--- src/rtl/memory_bus_arbiter.sv ---
`default_nettype none
// +----------------------------------------------------------------------------+
// | memory_bus_arbiter: shares one main-memory block port between the I-cache  |
// | refill path and the D-cache refill/writeback path.                         |
// | Option macro: ARB_ROUND_ROBIN_EN (alternating grant under contention).     |
// | Revision: 1.0                                                              |
// +----------------------------------------------------------------------------+
module memory_bus_arbiter #(
  parameter int ADDR_WIDTH  = 28,
  parameter int BLOCK_WIDTH = 128
) (
  input  logic                   clk,
  input  logic                   reset,
  input  logic                   i_read,
  input  logic [ADDR_WIDTH-1:0]  i_address,
  output logic [BLOCK_WIDTH-1:0] i_readdata,
  output logic                   i_busywait,
  input  logic                   d_read,
  input  logic                   d_write,
  input  logic [ADDR_WIDTH-1:0]  d_address,
  input  logic [BLOCK_WIDTH-1:0] d_writedata,
  output logic [BLOCK_WIDTH-1:0] d_readdata,
  output logic                   d_busywait,
  output logic                   mem_read,
  output logic                   mem_write,
  output logic [ADDR_WIDTH-1:0]  mem_address,
  output logic [BLOCK_WIDTH-1:0] mem_writedata,
  input  logic [BLOCK_WIDTH-1:0] mem_readdata,
  input  logic                   mem_busywait
);

  typedef enum logic [2:0] {
    S_IDLE     = 3'd0,
    S_I_ACCESS = 3'd1,
    S_D_ACCESS = 3'd2,
    S_I_DONE   = 3'd3,
    S_D_DONE   = 3'd4
  } state_t;

  localparam logic c_grant_i = 1'b0;
  localparam logic c_grant_d = 1'b1;

  state_t                 state_q, state_d;
  logic                   started_q, started_d;
  logic [BLOCK_WIDTH-1:0] rdata_q, rdata_d;
  logic                   last_grant_q, last_grant_d;

  logic w_i_req;
  logic w_d_req;
  logic w_d_wins;

  assign w_i_req = i_read;
  assign w_d_req = d_read | d_write;

  // Tie-break used only when both requesters are waiting in IDLE.
`ifdef ARB_ROUND_ROBIN_EN
  assign w_d_wins = (last_grant_q == c_grant_i);
`else
  assign w_d_wins = 1'b1;
`endif

  assign i_busywait = w_i_req & (state_q != S_I_DONE);
  assign d_busywait = w_d_req & (state_q != S_D_DONE);

  always_ff @(posedge clk or negedge reset) begin
    if (!reset) begin
      state_q      <= S_IDLE;
      started_q    <= 1'b0;
      rdata_q      <= '0;
      last_grant_q <= c_grant_i;
    end else begin
      state_q      <= state_d;
      started_q    <= started_d;
      rdata_q      <= rdata_d;
      last_grant_q <= last_grant_d;
    end
  end

  always_comb begin
    state_d       = state_q;
    started_d     = started_q;
    rdata_d       = rdata_q;
    last_grant_d  = last_grant_q;
    mem_read      = 1'b0;
    mem_write     = 1'b0;
    mem_address   = '0;
    mem_writedata = '0;
    i_readdata    = '0;
    d_readdata    = '0;

    case (state_q)
      S_IDLE: begin
        if (w_i_req && w_d_req) begin
          state_d = w_d_wins ? S_D_ACCESS : S_I_ACCESS;
        end else if (w_i_req) begin
          state_d = S_I_ACCESS;
        end else if (w_d_req) begin
          state_d = S_D_ACCESS;
        end
      end

      S_I_ACCESS: begin
        mem_read    = 1'b1;
        mem_address = i_address;
        if (!started_q) begin
          started_d = 1'b1;
        end else if (!mem_busywait) begin
          rdata_d      = mem_readdata;
          started_d    = 1'b0;
          state_d      = S_I_DONE;
          last_grant_d = c_grant_i;
        end
      end

      S_D_ACCESS: begin
        // Write dominates; a read strobe stays up if the request is dropped mid-access.
        mem_write     = d_write;
        mem_read      = ~d_write;
        mem_address   = d_address;
        mem_writedata = d_writedata;
        if (!started_q) begin
          started_d = 1'b1;
        end else if (!mem_busywait) begin
          rdata_d      = mem_readdata;
          started_d    = 1'b0;
          state_d      = S_D_DONE;
          last_grant_d = c_grant_d;
        end
      end

      S_I_DONE: begin
        i_readdata = rdata_q;
        state_d    = S_IDLE;
      end

      S_D_DONE: begin
        d_readdata = rdata_q;
        state_d    = S_IDLE;
      end

      default: begin
        state_d = S_IDLE;
      end
    endcase
  end

endmodule
`default_nettype wire

--- config.mk ---
export PLATFORM = asap7
export DESIGN_NAME = memory_bus_arbiter
export DESIGN_NICKNAME = d
export VERILOG_FILES = /design/src/rtl/memory_bus_arbiter.sv
export SDC_FILE = /design/constraint.sdc
export NUM_CORES = 1
export LEC_CHECK = 0
export BUFFER_PORTS_ARGS = -buffer_cell BUFx2_ASAP7_75t_R
export CORE_AREA = 1.5 1.5 23.5 23.7
export CORNER = WC
export CTS_BUF_LIST = BUFx8_ASAP7_75t_R
export DETAILED_ROUTE_END_ITERATION = 6
export DIE_AREA = 0 0 25 25.2
export GPL_ROUTABILITY_DRIVEN = 0
export PLACE_DENSITY = 0.65
export SYNTH_ARGS = -nofsm -noshare
export SYNTH_HDL_FRONTEND = slang
export SYNTH_SLANG_ARGS = --single-unit
--- constraint.sdc ---
# times in ps, capacitances in fF
create_clock -name clk -period 450 [get_ports clk]
set_clock_uncertainty 20 [all_clocks]
set_input_delay 22.5 -clock clk [delete_from_list [all_inputs] [get_ports clk]]
set_output_delay 22.5 -clock clk [all_outputs]
set_load 2 [all_outputs]
Word level (Yosys, flattened, before mapping)
Index checks and enable logic that the tools add are counted.

operators by class
  equal/unequal tests = 11
  mux-type cells = 16
  bitwise logic cells = 5
  reductions and logical operators = 5

operator list
  operator            number
  $mux 128            3
  $pmux 28 s2         1
  $mux 3              7
  $pmux 3 s3          1
  $ne 2x2->1 const B  4
  $eq 3x2->1 const B  2
  $reduce_and 5->1    1
  $ne 4x4->1 const B  1
  $eq 3x1->1 const B  1
  $eq 3x3->1 const B  1
  $logic_not 3->1     1
  $mux 1              3
  $ne 3x2->1 const B  1
  $ne 3x3->1 const B  1
  $reduce_and 3->1    1
  $and 1x1->1         2
  $not 1->1           2
  $pmux 1 s2          1
  $reduce_or 2->1     1
  $logic_and 1x1->1   1
  $or 1x1->1          1

word-level totals
  flip-flop bits (word level) = 132
  word-level logic and storage cells = 40

Logic depth before layout (Yosys ltp)
Gate-level depths: netlist of the first run.

  word-level depth = 5
  mapped depth = 6
  mapped depth without buffers = 3

Worst setup path before layout of the first run
No wires, ideal clock.

  kind = register to register
  from = register state_q[1]
  to = register rdata_q[87]
  setup time = 33.9 ps
  data arrival time = 331.7 ps
  required time = 396.1 ps
  path slack = 64.5 ps
  stages on the path, launching flop included = 6
  period minus slack after synthesis = 385.5 ps
  cell sequence = DFFASRHQNx1 XOR2x2 BUFx3 BUFx4f AND4x1 AO21x2

on the way
  cells in the longest elaborated chain, start to end = 3

RTL lines
  item                                      line  text
  from (decl)                               43    state_t state_q, state_d;
  from (signal assigned)                    72    state_q <= state_d;
  $eq 3x2->1 or $eq 3x1->1 (tied branches)  91    case (state_q)
  $reduce_or 2->1 (no source line) *        n/a
  $reduce_and 3->1 (no source line) *       n/a
  to (signal assigned)                      74    rdata_q <= rdata_d;
  to (decl)                                 45    logic [BLOCK_WIDTH-1:0] rdata_q, rdata_d;

Every way passes the cells marked *; elsewhere a longest branch is shown, timed or not.
A chain may end at the register's enable or synchronous reset.

Worst setup path in the final report of the first run
  from = register state_q[2]
  to = output port d_readdata[58]

on the way
  cells in the longest elaborated chain, start to end = 2

RTL lines
  item        line  text
  $eq 3x3->1  91
  $mux 128    91
  to (decl)   22    output logic [BLOCK_WIDTH-1:0] d_readdata,

No other way between the ends.

==> results of run 1 <==
-- how the worst max path moves through the flow --
stage	startpoint	end	slack, ps
floorplan	state_q[1]	rdata_q[87]	64
global placement	state_q[1]	started_q	33
detailed placement	state_q[1]	started_q	31
CTS	state_q[2]	d_readdata[18]	-45
global route	state_q[2]	d_readdata[51]	-67
finish	state_q[2]	d_readdata[58]	-47
-- metrics by stage --
step	hold slack, ps	total power, µW	utilization
5_1_grt	3.94	2280	0.484
2_1_floorplan	-25.7	1440	-
3_5_place_dp	25.4	1780	0.400
6_report	8.73	2200	0.484
4_1_cts	4.92	2170	0.482
3_3_place_gp	24.4	1770	0.400
-- cells in the mapped netlist (all sizes together), types with 2 or more instances --
| cell type | count |
|---|---|
| NOR2 | 258 |
| AND2 | 132 |
| INV | 133 |
| DFFASRHQN | 132 |
| AND4 | 128 |
| AO21 | 130 |
| AND3 | 3 |
| OR3 | 2 |
| BUF | 105 |
| AO22 | 28 |
-- cell families (layout without fill, tap and decap cells) --
group	after synthesis	in the layout	share of synthesized area
DFF	132	132	0.382
xor gates and xnor gates	1	1	0.00122
buffers and inverters	238	1263	0.118
and+or+nand+nor	525	525	0.365
other	1	132	0.000334
AOI/OAI and AO/OA	162	162	0.133
-- tightest hold or removal path: cells and delay by family --
kind / cells / cell delay [ps]
buffers and inverters: 5 / 139
-- cells in the final DEF (no fill, tap or decap), drive strengths merged --
cell type,n
AND2,132
AND3,3
AND4,128
AO21,130
AO22,28
AOI211,1
BUF,1118
DFFASRHQN,132
INV,145
NAND3,1
NOR2,258
OA21,1
OA211,1
OA31,1
OR2,1
OR3,2
TIEHI,132
XOR2,1
-- timing repair --
item                                    4_1_cts  5_1_grt
setup buffers                                17        4
cloned                                       12        0
hold buffers                                267        0
pin swaps                                     6        1
hold endpoints to repair                    197        0
endpoints found under the setup margin      398      542
-- routing by layer --
metal / up-vias / share of wire / global-route usage
M1: 5558 / - / -
M2: 7993 / 0.34 / 0.256
M3: 1549 / 0.39 / 0.201
M4: 420 / 0.19 / 0.0993
M5: 2 / 0.081 / 0.0591
M6: 0 / 0 / 0
M7: - / 0 / 0
-- power by group --
group / internal (µW) / switching, µW
sequential: 453 / 185
combinational: 669 / 661
clock: 124 / 107
-- final cells by class --
cell class	count	share of cell area
Multi-Input combinational cell	688	0.296
Tie cell	132	0.0248
Clock inverter	12	0.00332
Sequential cell	132	0.215
Timing Repair Buffer	1098	0.400
Tap cell	162	0.0203
Inverter	133	0.0250
Clock buffer	20	0.0150
-- sequential cells by signal, indices dropped and copies added, names as in the netlist --
| register | count |
|---|---|
| rdata_q | 128 |
| started_q | 1 |
| state_q | 3 |
==> impl_metrics.py, run 1 <==
metrics = {
    "floorplan": {
        "die_y_um": 25.2,
        "design.die.area_um2": 630,
        "initial_utilization": 0.273,
        "core_um2": 481,
        "die_x_um": 25,
        "ios": 734,
        "num_rows": 81,
    },
    "sta": {
        "fin_crit_sh": 1.10,
        "max_freq_mhz": 2010,
        "worst_slack_ps": -46.6,
        "rsz0062_at_grt": "true",
        "final_hold_viol_count": 0,
        "tns_ps": -11336,
        "finalMaxSlewViolations": 0,
        "period_needed_ps": 497,
        "worst_pin_slew_ps": 267,
        "setup_viol": 521,
        "max_slew_margin": 0.167,
    },
    "clocking": {
        "clk_pin_slew_ps": 23,
        "htreeDepth": 4,
        "cts_buffer_depth": 2,
        "clkSinkCount": 132,
        "numCtsBuffers": 17,
        "insertion_delay_ps": 91,
        "cts_tree": "built",
        "cts-root-buf": "BUFx8",
    },
    "route": {
        "wl_m3_um": 2610,
        "wl_m2_um": 2310,
        "dr.pass1.iters": 4,
        "drt_iter0_drc": 355,
        "wire_per_inst_um": 2.82,
        "ant_nets": 0,
        "viasPerCell": 6.53,
        "route.m4.wl_um": 1260,
        "via_count": 15500,
        "finalWirelength_um": 6710,
        "drc": 0,
    },
    "finish": {
        "drive_above_1_share": 0.655,
        "instances_no_fill": 2377,
        "multi_input_area_um2": 68.9,
        "fill_cells": 2284,
        "syn2layout_area_growth_pct": 77.6,
        "num_antenna_cells": 0,
        "seq_area_um2": 50.0,
        "postLayoutCellArea_um2": 233,
        "layout.nets": 2520,
    },
    "setup_path": {
        "path_max_fanout": 14,
        "cp_top_family": "buffers and inverters",
        "timing.rr.start": "state_q[1]",
        "cp.depth": 6,
        "cp_num_buf_inv": 4,
        "cpMostUsedCell": "BUFx6f",
        "critical_path_required_ps": 408,
        "cp_slowest_stage_delay_ps": 103,
        "start_kind": "flip-flop",
        "slowest_stage": "DFFASRHQNx1",
        "path_class": "flip-flop to primary output",
        "reg2reg_slack_ps": -30,
        "ff2ff_path_depth": 6,
        "reg2reg_to": "rdata_q[84]",
        "crit_arrival_ps": 454,
        "worst_setup_path_end_kind": "primary output",
        "path_cells": "BUFx3 > OR3x1 > BUFx6f > BUFx6f > NOR2x1 > BUFx2",
    },
    "run_status": {
        "status": "complete, but fails checks",
        "violations": "negative setup slack",
    },
    "yosys": {
        "ys_top_cells_by_area": "DFFASRHQNx1 (38%), NOR2x1 (17%), AND4x1 (10%)",
        "yosys.area.top_type": "DFFASRHQNx1",
        "seq_area_frac_synth": 0.382,
        "synth.top_cell.area_share": 0.382,
        "syn_area_um2": 131,
        "synth.yosys.warnings": 1,
        "yosysUniqueCellTypes": 22,
        "ys_ff_latch": 132,
        "async_reset_ff_frac": 1.00,
        "syn_inst": 1059,
        "synthFlopType": "DFFASRHQNx1",
        "synth_area_per_cell_um2": 0.124,
    },
    "global_routing": {
        "grt_pass1_vias": 14700,
        "overflow": 0,
        "grt_max_degree": 67,
        "gr-usage-all-layers": 0.122,
        "grt_pass1_wl_um": 9400,
    },
    "placement": {
        "io_buffer_count": 733,
        "dpl.hpwl_um": 5190,
        "dpl-instance-area_um2": 192,
        "dpl.cell_count": 2046,
        "dp_slack_ps": 30.5,
    },
    "power": {
        "p_per_area_mw_per_mm2": 9460,
        "p_leak_uw": 3.43,
        "worst_ir_drop_vdd_uv": 4320,
    },
    "job": {
        "max-cap-violations": 0,
    },
    "worst_hold_path": {
        "hold_path.class": "input pin to async pin",
    },
}
No activity file was read; power rests on OpenSTA's default activity.
==> run 2, diff against run 1 <==
--- a/config.mk
+++ b/config.mk
@@ -13,6 +13,7 @@
 export DIE_AREA = 0 0 25 25.2
 export GPL_ROUTABILITY_DRIVEN = 0
 export PLACE_DENSITY = 0.65
+export SKIP_LAST_GASP = 1
 export SYNTH_ARGS = -nofsm -noshare
 export SYNTH_HDL_FRONTEND = slang
 export SYNTH_SLANG_ARGS = --single-unit
==> run 2 against run 1 <==
  * The run still ends with negative setup slack unresolved
  * Clock power barely moved
  * Final cell count rose by 0.17%
  * Combinational power barely moved
  * Setup slack got worse by 3.1 ps
  * Worst hold slack improved by 1.0 ps
  * Wire length rose by 0.54%
  * Die area did not move
  * Sequential cell count did not move
  * Critical endpoint is now mem_address[5]
  * Largest power group unchanged
==> impl_metrics.py, run 2 (synthesized netlist as in run 1, its figures left out) <==
metrics = {
    "run_status": {
        "status": "complete, but fails checks",
        "violations": "negative setup slack",
    },
    "floorplan": {
        "initial_utilization": 0.273,
        "die_y_um": 25.2,
        "design.die.area_um2": 630,
        "num_rows": 81,
        "die_x_um": 25,
        "ios": 734,
        "core_um2": 481,
    },
    "route": {
        "dr.pass1.iters": 4,
        "drc": 0,
        "finalWirelength_um": 6750,
        "wire_per_inst_um": 2.83,
        "via_count": 15600,
        "ant_nets": 0,
        "drt_iter0_drc": 261,
        "viasPerCell": 6.57,
    },
    "sta": {
        "period_needed_ps": 500,
        "setup_viol": 531,
        "finalMaxSlewViolations": 0,
        "worst_pin_slew_ps": 228,
        "max_slew_margin": 0.287,
        "tns_ps": -11758,
        "worst_slack_ps": -49.7,
        "hold_slack_ps": 9.74,
        "rsz0062_at_grt": "true",
        "final_hold_viol_count": 0,
        "fin_crit_sh": 1.11,
        "max_freq_mhz": 2000,
    },
    "global_routing": {
        "grt_pass1_vias": 14700,
        "overflow": 0,
        "gr-usage-all-layers": 0.122,
        "grt_pass1_wl_um": 9390,
        "grt_max_degree": 67,
    },
    "clocking": {
        "cts_buffer_depth": 2,
        "cts_tree": "built",
        "numCtsBuffers": 17,
        "clk_pin_slew_ps": 23,
        "clkSinkCount": 132,
        "htreeDepth": 4,
        "insertion_delay_ps": 92,
        "cts-root-buf": "BUFx8",
    },
    "finish": {
        "final_cell_mix": "BUFx2 (935), NOR2x1 (200), INVx1 (136)",
        "syn2layout_area_growth_pct": 77.9,
        "multi_input_area_um2": 69.1,
        "fill_cells": 2290,
        "layout.nets": 2524,
        "layout.cells.most_common": "BUFx2",
        "num_antenna_cells": 0,
        "drive_above_1_share": 0.657,
        "largest_reg_flops": 128,
        "top_regs": "rdata_q: 128 flops, state_q: 3 flops, started_q: 1 flops",
        "final_util": 0.485,
        "seq_area_um2": 50.0,
        "max_flop_register": "rdata_q",
    },
    "setup_path": {
        "start_kind": "flip-flop",
        "critical_path_required_ps": 408,
        "path_max_fanout": 10,
        "slowest_stage": "DFFASRHQNx1",
        "endpoint": "mem_address[5]",
        "reg2reg_slack_ps": -27,
        "ff2ff_path_depth": 6,
        "reg2reg_to": "rdata_q[84]",
        "crit_arrival_ps": 457,
        "cp_slowest_stage_delay_ps": 96,
        "path_cells": "BUFx3 > AND3x2 > BUFx6f > BUFx3 > AO22x1 > BUFx2",
        "timing.rr.start": "state_q[1]",
        "path_class": "flip-flop to primary output",
        "worst_setup_path_end_kind": "primary output",
        "cpMostUsedCell": "BUFx3",
        "startpoint": "state_q[2]",
    },
    "power": {
        "p_per_area_mw_per_mm2": 9460,
        "worst_ir_drop_vdd_uv": 4350,
        "p_leak_uw": 3.42,
    },
    "placement": {
        "dpl.hpwl_um": 5190,
        "io_buffer_count": 733,
    },
    "job": {
        "max-cap-violations": 0,
    },
    "worst_hold_path": {
        "hold_path.class": "input pin to async pin",
    },
}
-- run 2: cell types whose count changed in the layout (fill, tap and decap cells not counted), sizes merged --
cell | previous run | this run
BUF | 1118 | 1122
-- run 2: how the worst min path moves through the flow --
stage,slack [ps],depth (start not counted),end
final,10,5,rdata_q[36]
after global routing,5,5,rdata_q[100]
after CTS,5,5,rdata_q[97]
after detailed placement,25,1,rdata_q[46]
after global placement,24,1,rdata_q[46]
after floorplan,-26,0,rdata_q[0]
-- run 2: final cells by class --
type	instances	area share
well taps	162	0.0203
clock inverters	12	0.00332
flip-flops and latches	132	0.215
tie cells	132	0.0248
clock buffers	20	0.0150
multi-input cells	688	0.296
inverters	133	0.0250
repair buffers	1102	0.401
-- run 2: per-layer routing --
layer / GRT usage / up-vias / wire length (µm)
M1: - / 5566 / -
M2: 0.256 / 8042 / 2310
M3: 0.200 / 1591 / 2630
M4: 0.0989 / 439 / 1270
M5: 0.0584 / 2 / 543
M6: 0 / 0 / 0
M7: 0 / - / 0
-- run 2: stage by stage --
stage          setup WS, ps  cell area (µm²)  power, µW  cells
2_1_floorplan          64.5              137       1440   1190
3_3_place_gp           33.0              192       1770   2046
3_5_place_dp           30.5              192       1780   2046
4_1_cts               -44.6              231       2170   2374
5_1_grt               -67.4              233       2280   2381
6_report              -49.7              233       2210   2381
-- run 2: where the power goes --
group	leakage [µW]	switching, µW	total, µW	internal, µW
combinational	3.05	663	1340	670
sequential	0.300	185	637	453
clock	0.0763	108	232	124
total	3.42	956	2210	1250
-- run 2: worst max-delay path: cells and delay by family, from the launching register on --
family          cells  cell delay, ps
buf+inv             4             160
compound gates      1              52
simple gates        1              52
flops               1              96
-- run 2: timing repair --
item / 4_1_cts / 5_1_grt
cloned: 12 / 1
setup buffers: 17 / 9
hold buffers: 267 / 0
hold endpoints to repair: 197 / 0
pin swaps: 6 / 1
setup endpoints to repair: 398 / 542
==> run 3, diff against run 2 <==
--- a/config.mk
+++ b/config.mk
@@ -13,6 +13,7 @@
 export DIE_AREA = 0 0 25 25.2
 export GPL_ROUTABILITY_DRIVEN = 0
 export PLACE_DENSITY = 0.65
+export RECOVER_POWER = 25
 export SKIP_LAST_GASP = 1
 export SYNTH_ARGS = -nofsm -noshare
 export SYNTH_HDL_FRONTEND = slang
==> run 3 against run 2 <==
  * The run still ends with negative setup slack unresolved
  * Die area is the same
  * Final cell count unchanged
  * Maximum frequency increased by 0.25%
  * Worst hold slack improved by 2.5 ps
  * Sequential power is essentially flat
  * Critical path type unchanged
==> impl_metrics.py, run 3 (synthesized netlist as in run 1, its figures left out) <==
metrics = {
    "power": {
        "p_seq_frac": 0.289,
        "comb_power_share": 0.606,
        "p_sw_frac": 0.433,
        "p_switching_uw": 955,
        "worst_ir_drop_vdd_uv": 4350,
        "pwr-share-clk": 0.105,
        "p_per_area_mw_per_mm2": 9460,
        "p_int_uw": 1250,
        "p_leak_uw": 3.42,
        "power_uw": 2200,
    },
    "setup_path": {
        "critical_path_required_ps": 408,
        "cpMostUsedCell": "BUFx6f",
        "cp_slowest_stage_delay_ps": 102,
        "path_cells": "BUFx3 > OR3x1 > BUFx6f > BUFx6f > NOR2x1 > BUFx2",
        "start_kind": "flip-flop",
        "cp_num_buf_inv": 4,
        "cp_top_family": "buffers and inverters",
        "slowest_stage": "DFFASRHQNx1",
        "worst_setup_path_end_kind": "primary output",
        "path_class": "flip-flop to primary output",
        "crit_arrival_ps": 456,
        "path_max_fanout": 14,
    },
    "global_routing": {
        "grt_pass1_vias": 14700,
        "grtUsagem4": 0.0989,
        "overflow": 0,
        "grt_max_degree": 67,
        "grtUsagem2": 0.256,
        "grt_pass1_wl_um": 9390,
        "m3_usage": 0.200,
        "grt_busiest_layer": "M2",
        "gr-usage-all-layers": 0.122,
    },
    "sta": {
        "period_needed_ps": 498,
        "max_freq_mhz": 2010,
        "tns_ps": -11541,
        "final_hold_viol_count": 0,
        "worst_slack_ps": -48.4,
        "rsz0062_at_grt": "true",
        "worst_pin_slew_ps": 212,
        "setup_viol": 523,
        "fin_crit_sh": 1.11,
        "max_slew_margin": 0.337,
        "finalMaxSlewViolations": 0,
        "hold_slack_ps": 12.2,
    },
    "clocking": {
        "insertion_delay_ps": 92,
        "htreeDepth": 4,
        "clkSinkCount": 132,
        "numCtsBuffers": 17,
        "cts-root-buf": "BUFx8",
        "clk_pin_slew_ps": 24,
        "cts_buffer_depth": 2,
        "cts_tree": "built",
    },
    "floorplan": {
        "initial_utilization": 0.273,
        "die_x_um": 25,
        "core_um2": 481,
        "num_rows": 81,
        "die_y_um": 25.2,
        "ios": 734,
        "design.die.area_um2": 630,
    },
    "route": {
        "drc": 0,
        "wire_per_inst_um": 2.83,
        "ant_nets": 0,
        "dr.pass1.iters": 4,
        "drt_iter0_drc": 277,
        "viasPerCell": 6.55,
        "finalWirelength_um": 6750,
        "via_count": 15600,
    },
    "finish": {
        "drive_above_1_share": 0.657,
        "final_cell_mix": "BUFx2 (938), NOR2x1 (200), INVx1 (136)",
        "syn2layout_area_growth_pct": 77.8,
        "postLayoutCellArea_um2": 233,
        "layout.nets": 2524,
        "layout.cells.most_common": "BUFx2",
        "num_antenna_cells": 0,
        "max_flop_register": "rdata_q",
        "top_regs": "rdata_q: 128 flops, state_q: 3 flops, started_q: 1 flops",
        "largest_reg_flops": 128,
    },
    "run_status": {
        "status": "complete, but fails checks",
        "violations": "negative setup slack",
    },
    "job": {
        "max-cap-violations": 0,
    },
    "worst_hold_path": {
        "hold_path.class": "input pin to flip-flop",
    },
    "placement": {
        "dpl-instance-area_um2": 192,
        "io_buffer_count": 733,
        "dpl.hpwl_um": 5190,
    },
}
-- run 3: cell types whose count changed in the layout (fill, tap and decap cells not counted) --
cell,delta
BUFx6f,-2
BUFx2,+3
BUFx5,-1
-- run 3: final cells by class --
class / instances / area (µm²)
Timing Repair Buffer: 1102 / 93.2
Tie cell: 132 / 5.77
Tap cell: 162 / 4.72
Inverter: 133 / 5.82
Sequential cell: 132 / 50.0
Multi-Input combinational cell: 688 / 69.1
Clock buffer: 20 / 3.50
Fill cell: 2294 / 248
Clock inverter: 12 / 0.773
-- run 3: what timing repair did --
action                                  in CTS  in global routing
setup buffers                               17                  9
endpoints found under the setup margin     398                542
hold buffers                               267                  0
cloned                                      12                  1
pin swaps                                    6                  1
hold endpoints to repair                   197                  0
-- run 3: path summary, 6_finish.rpt --
check,startpoint,endpoint,slack [ps],cells past startpoint
setup reg to reg,state_q[1],rdata_q[84],-27,6
min in group asynchronous,reset,rdata_q[44],34,5
max in group asynchronous,reset,state_q[1],288,5
setup / recovery,state_q[2],d_readdata[58],-48,6
hold / removal,mem_readdata[102],rdata_q[102],12,5
hold reg to reg,started_q,started_q,102,2
-- run 3: power by group through the flow --
stage | clock (µW) | combinational, µW | sequential (µW)
2_1_floorplan | 0 | 851 | 585
3_3_place_gp | 0 | 1150 | 620
3_5_place_dp | 0 | 1160 | 618
4_1_cts | 234 | 1300 | 633
5_1_grt | 244 | 1390 | 646
6_report | 231 | 1330 | 638
-- run 3: per-stage QoR --
step / setup WS [ps] / std cells / util
finish: -48.4 / 2381 / 0.485
detailed placement: 30.5 / 2046 / 0.400
global placement: 33.0 / 2046 / 0.400
CTS: -44.6 / 2374 / 0.480
floorplan: 64.5 / 1190 / -
global route: -67.4 / 2381 / 0.485
-- run 3: worst min-delay path, delay by kind of cell --
family,cells,cell delay [ps]
simple gates,1,23
compound gates,1,26
buf+inv,3,77
-- run 3: metal layers --
| metal | vias up | wire length (µm) |
|---|---|---|
| M1 | 5566 | - |
| M2 | 7991 | 2290 |
| M3 | 1603 | 2630 |
| M4 | 430 | 1290 |
| M5 | 2 | 545 |
| M6 | 0 | 0 |
| M7 | - | 0 |
